`src/rtl/iter_shifter.sv`:
```
// iter_shifter: multi-cycle shift unit applying one 1-bit SLL/SRA/SRL/ROR stage per clock.
module iter_shifter #(
  parameter int WIDTH = 32,
  parameter int SHW   = 5
) (
  input  logic             clock,
  input  logic             resetn,
  input  logic             start,
  input  logic [1:0]       op,
  input  logic [WIDTH-1:0] data_in,
  input  logic [SHW-1:0]   shamt,
  output logic             ready,
  output logic             busy,
  output logic             result_valid,
  output logic [WIDTH-1:0] result
);
  typedef enum logic [1:0] {IDLE, SHIFT, DONE} state_t;
  state_t           state_q, state_d;
  logic [WIDTH-1:0] acc_q, acc_d, res_q, res_d, step;
  logic [SHW-1:0]   cnt_q, cnt_d;
  logic [1:0]       op_q, op_d;
  always_comb
    step = op_q == 2'b00 ? {acc_q[WIDTH-2:0], 1'b0} :
           op_q == 2'b01 ? {acc_q[WIDTH-1], acc_q[WIDTH-1:1]} :
           op_q == 2'b10 ? {1'b0, acc_q[WIDTH-1:1]} :
                           {acc_q[0], acc_q[WIDTH-1:1]};
  always_comb begin
    state_d = state_q;
    acc_d   = acc_q;
    cnt_d   = cnt_q;
    op_d    = op_q;
    case (state_q)
      IDLE: if (start) begin
        acc_d   = data_in;
        op_d    = op;
        cnt_d   = shamt;
        state_d = shamt != '0 ? SHIFT : DONE;
      end
      SHIFT: begin
        acc_d   = step;
        cnt_d   = cnt_q - SHW'(1);
        state_d = cnt_q == SHW'(1) ? DONE : SHIFT;
      end
      default: state_d = IDLE;
    endcase
    // result is captured only on the transition into DONE so it holds across idle cycles
    res_d = (state_d == DONE && state_q != DONE) ? acc_d : res_q;
  end
  always_ff @(posedge clock or negedge resetn)
    if (!resetn) begin
      state_q <= IDLE;
      acc_q   <= '0;
      cnt_q   <= '0;
      op_q    <= '0;
      res_q   <= '0;
    end else begin
      state_q <= state_d;
      acc_q   <= acc_d;
      cnt_q   <= cnt_d;
      op_q    <= op_d;
      res_q   <= res_d;
    end
  assign ready        = state_q == IDLE;
  assign busy         = ~ready;
  assign result_valid = state_q == DONE;
  assign result       = res_q;
endmodule

```
`config.mk`:
```
export PLATFORM = asap7
export DESIGN_NAME = iter_shifter
export DESIGN_NICKNAME = d
export VERILOG_FILES = /design/src/rtl/iter_shifter.sv
export SDC_FILE = /design/constraint.sdc
export NUM_CORES = 1
export LEC_CHECK = 0
export BUFFER_PORTS_ARGS = -buffer_cell BUFx2_ASAP7_75t_R
export CAP_MARGIN = 10
export CORE_MARGIN = 2.5
export CORE_UTILIZATION = 50
export CORNER = TC
export DETAILED_ROUTE_END_ITERATION = 6
export PLACE_DENSITY = 0.84
export SLEW_MARGIN = 40
export SYNTH_ARGS = -nofsm -noshare
export SYNTH_HDL_FRONTEND = slang
export SYNTH_SLANG_ARGS = --single-unit
```
`constraint.sdc`:
```
# times in ps, capacitances in fF
create_clock -name clock -period 414 [get_ports clock]
set_clock_uncertainty 15 [all_clocks]
set_input_delay 41.4 -clock clock [delete_from_list [all_inputs] [get_ports clock]]
set_output_delay 41.4 -clock clock [all_outputs]
set_load 1 [all_outputs]
```
==> results.sh <==
export IMPL_status="completed"
export IMPL_ant_nets=0
export IMPL_numClockSinks=73
export IMPL_synth_cell_types=38
export IMPL_postCtsSetupBuffers=0
export IMPL_ys_seq_elements=73
export IMPL_internal_power_w=0.0007956
export IMPL_grt_max_degree=42
export IMPL_startpoint_type="flop"
export IMPL_cts_tree="built"
export IMPL_tightest_slew_ps=190.7
export IMPL_overflow=0
export IMPL_row_count=43
export IMPL_dr_wl_m3_um=733
export IMPL_htreeDepth=3
export IMPL_pin_count=77
export IMPL_die_y_um=16.81
export IMPL_power_share_sequential_pct=34.8
export IMPL_slew_headroom_pct=40.40
export IMPL_report_final_setup_viol=0
export IMPL_synth_ff_type="DFFASRHQNx1"
export IMPL_min_delay_start="data_in[2]"
export IMPL_grt_pass1_vias=4706
export IMPL_yosys_warnings=1
export IMPL_fin_hold_ws_ps=4.918
export IMPL_rsz0062_at_grt="no"
export IMPL_place_ws_ps=84.78
export IMPL_required_ps=358
export IMPL_drc_errors=0
export IMPL_maxUsedRoutingLayer="M5"
export IMPL_fin_ws_ps=32.91
export IMPL_syn_inst=482
export IMPL_synthArstFlopShare_pct=100.0
export IMPL_vias_per_cell=7.090
export IMPL_clk_pin_slew_worst_paths_ps=25
export IMPL_dieArea_um2=282.6
export IMPL_ir_drop_mv=5.070
export IMPL_fmax_mhz=2624
export IMPL_p_switching_w=0.0005501
export IMPL_postRouteWirelength_um=1556
export IMPL_antenna_cells=0
export IMPL_yosysSeqAreaShare_pct=39.67
export IMPL_critPathLaunch="state_q[1]$_DFF_PN0_"
export IMPL_synth_avg_cell_area_um2=0.1447
export IMPL_cap_violations=0
export IMPL_period_minus_slack_ps=381.1
export IMPL_insertion_delay_ps=65
export IMPL_p_leak_nw=49.97
export IMPL_hp_class="primary input to flop"
export IMPL_r2r_start="state_q[1]$_DFF_PN0_"
export IMPL_crit_fanout=21
export IMPL_period_share_pct=92.05
export IMPL_routed_wl_m4_um=231
export IMPL_start_util_pct=51.03
export IMPL_port_buffers=76
export IMPL_pwr_share_clk_pct=10.8
export IMPL_core_area_um2=136.7
export IMPL_track_usage_pct=6.619
export IMPL_die_w_um=16.81
export IMPL_worstSetupEndpointType="primary output"
export IMPL_clockBufferDepth=2
export IMPL_cts_made_buffers=9
export IMPL_gp_routability_congestion=0.5412
export IMPL_netSwitchingFraction_pct=40.88
export IMPL_drt_iter0_drc=156
export IMPL_worstPathArrival_ps=325
export IMPL_hold_viol=0
export IMPL_drive_above_1_share_pct=36.42
export IMPL_fin_util_pct=58.41
export IMPL_drt_pass1_iter_count=4
export IMPL_grt_pass1_wl_um=2428
export IMPL_finalSetupTns_ps=0
export IMPL_wl_m2_um=533
export IMPL_power_density_nw_per_um2=16860
export IMPL_cts_root_buf="BUFx4"
export IMPL_nets=663
export IMPL_synth_area_um2=69.75
export IMPL_pwr_share_comb_pct=54.4
export IMPL_critPathKind="flop to primary output"
export IMPL_slew_viol_final=0
export IMPL_vias=5048
export IMPL_power_w=0.001346
export IMPL_dp_final_hpwl_um=1082
export IMPL_area_delta_synth_final_pct=14.44
export IMPL_route_detailed_wl_per_inst_um=2.185
## worst paths after layout
check	end	slack [ps]	depth (start not counted)
hold reg to reg	cnt_q[3]$_DFFE_PN0P_	66	2
max in group asynchronous	result[19]$_DFFE_PN0P_	270	4
setup / recovery	busy	33	4
setup reg to reg	result[25]$_DFFE_PN0P_	76	5
min in group asynchronous	result[2]$_DFFE_PN0P_	13	3
hold / removal	acc_q[2]$_DFF_PN0_	5	3
## cells in the final DEF, fill, tap and decap left out
master and n:
AOI211x1 1, AND4x1 2, AND2x2 21, NAND2x1 3, INVx2 2, AO211x2 13
AND3x1 21, AOI21x1 17, TIEHIx1 73, AO222x2 1, NAND3x2 1, NOR3x1 3
BUFx3 8, NOR2x2 2, AO21x1 20, INVx5 2, AO221x1 21, INVx3 2
AO31x2 18, OA21x2 32, AO32x1 13, OR3x1 35, OA22x2 1, BUFx2 105
AND2x4 1, DFFASRHQNx1 73, BUFx10 2, OA211x2 1, BUFx4 9, OR5x1 1
AND3x4 1, NAND2x2 1, BUFx6f 1, INVx1 70, OAI21x1 13, AND4x2 1
INVx4 2, XNOR2x2 1, AND5x1 1, NOR2x1 31
## state kept, by name (all words and copies together), names as in the netlist
| signal | cells |
|---|---|
| acc_q | 32 |
| result | 32 |
| cnt_q | 5 |
| op_q | 2 |
| state_q | 2 |
## area by class of cell
| type | count | area, um^2 |
|---|---|---|
| Tap cell | 86 | 2.508 |
| Tie cell | 73 | 3.193 |
| Clock buffer | 11 | 1.327 |
| Fill cell | 679 | 56.85 |
| Multi-Input combinational cell | 277 | 32.92 |
| Timing Repair Buffer | 114 | 8.500 |
| Sequential cell | 73 | 27.67 |
| Inverter | 73 | 3.266 |
| Clock inverter | 5 | 0.4374 |
## Yosys cell counts (17+ instances only)
library cell  number  area (um^2)
BUFx3             31        2.712
OA21x2            32        3.266
AND3x1            21        1.837
OR3x1             35        3.062
AO221x1           21        3.062
INVx1             70        3.062
DFFASRHQNx1       73        27.67
NOR2x1            31        2.712
AND2x2            21        1.837
AO21x1            20        1.750
AO31x2            18        4.199
AOI21x1           17        1.983
## critical path, stage by stage, from the launching register on
cell and delay (ps):
DFFASRHQNx1 106, BUFx3 66, AND2x4 44, INVx1 14, BUFx2 22
## layer usage
metal,track usage [%],vias up
M1,-,1850
M2,14.09,2768
M3,12.98,379
M4,3.445,51
M5,1.803,0
M6,0,0
M7,0,-
## power by group through the flow
stage | registers [W] | clock network, W | logic [W]
3_3_place_gp | 0.000472 | 0 | 0.000715
5_1_grt | 0.000475 | 0.000153 | 0.000771
4_1_cts | 0.000468 | 0.000146 | 0.000735
2_1_floorplan | 0.000453 | 0 | 0.000713
6_report | 0.000469 | 0.000145 | 0.000732
3_5_place_dp | 0.000472 | 0 | 0.000728
## kinds of logic (layout without fill, tap and decap cells)
family | after synthesis | after routing | share of synthesized area [%]
compound gates | 151 | 151 | 30.02
buf+inv | 131 | 203 | 13.06
simple gates | 125 | 125 | 16.95
flops | 73 | 73 | 39.67
other cells | 1 | 73 | 0.06271
xor+xnor | 1 | 1 | 0.2299
## stage by stage
step	area, um^2	std cells
global placement	75.95	667
CTS	79.68	710
global route	79.83	712
finish	79.83	712
floorplan	72.90	554
detailed placement	75.95	667
## what timing repair did
action | 4_1_cts | 5_1_grt
hold buffers | 27 | 2
gates resized for setup | 0 | 0
endpoints found under the hold margin | 55 | 2
Note: power is estimated with default switching activity, not from simulation.
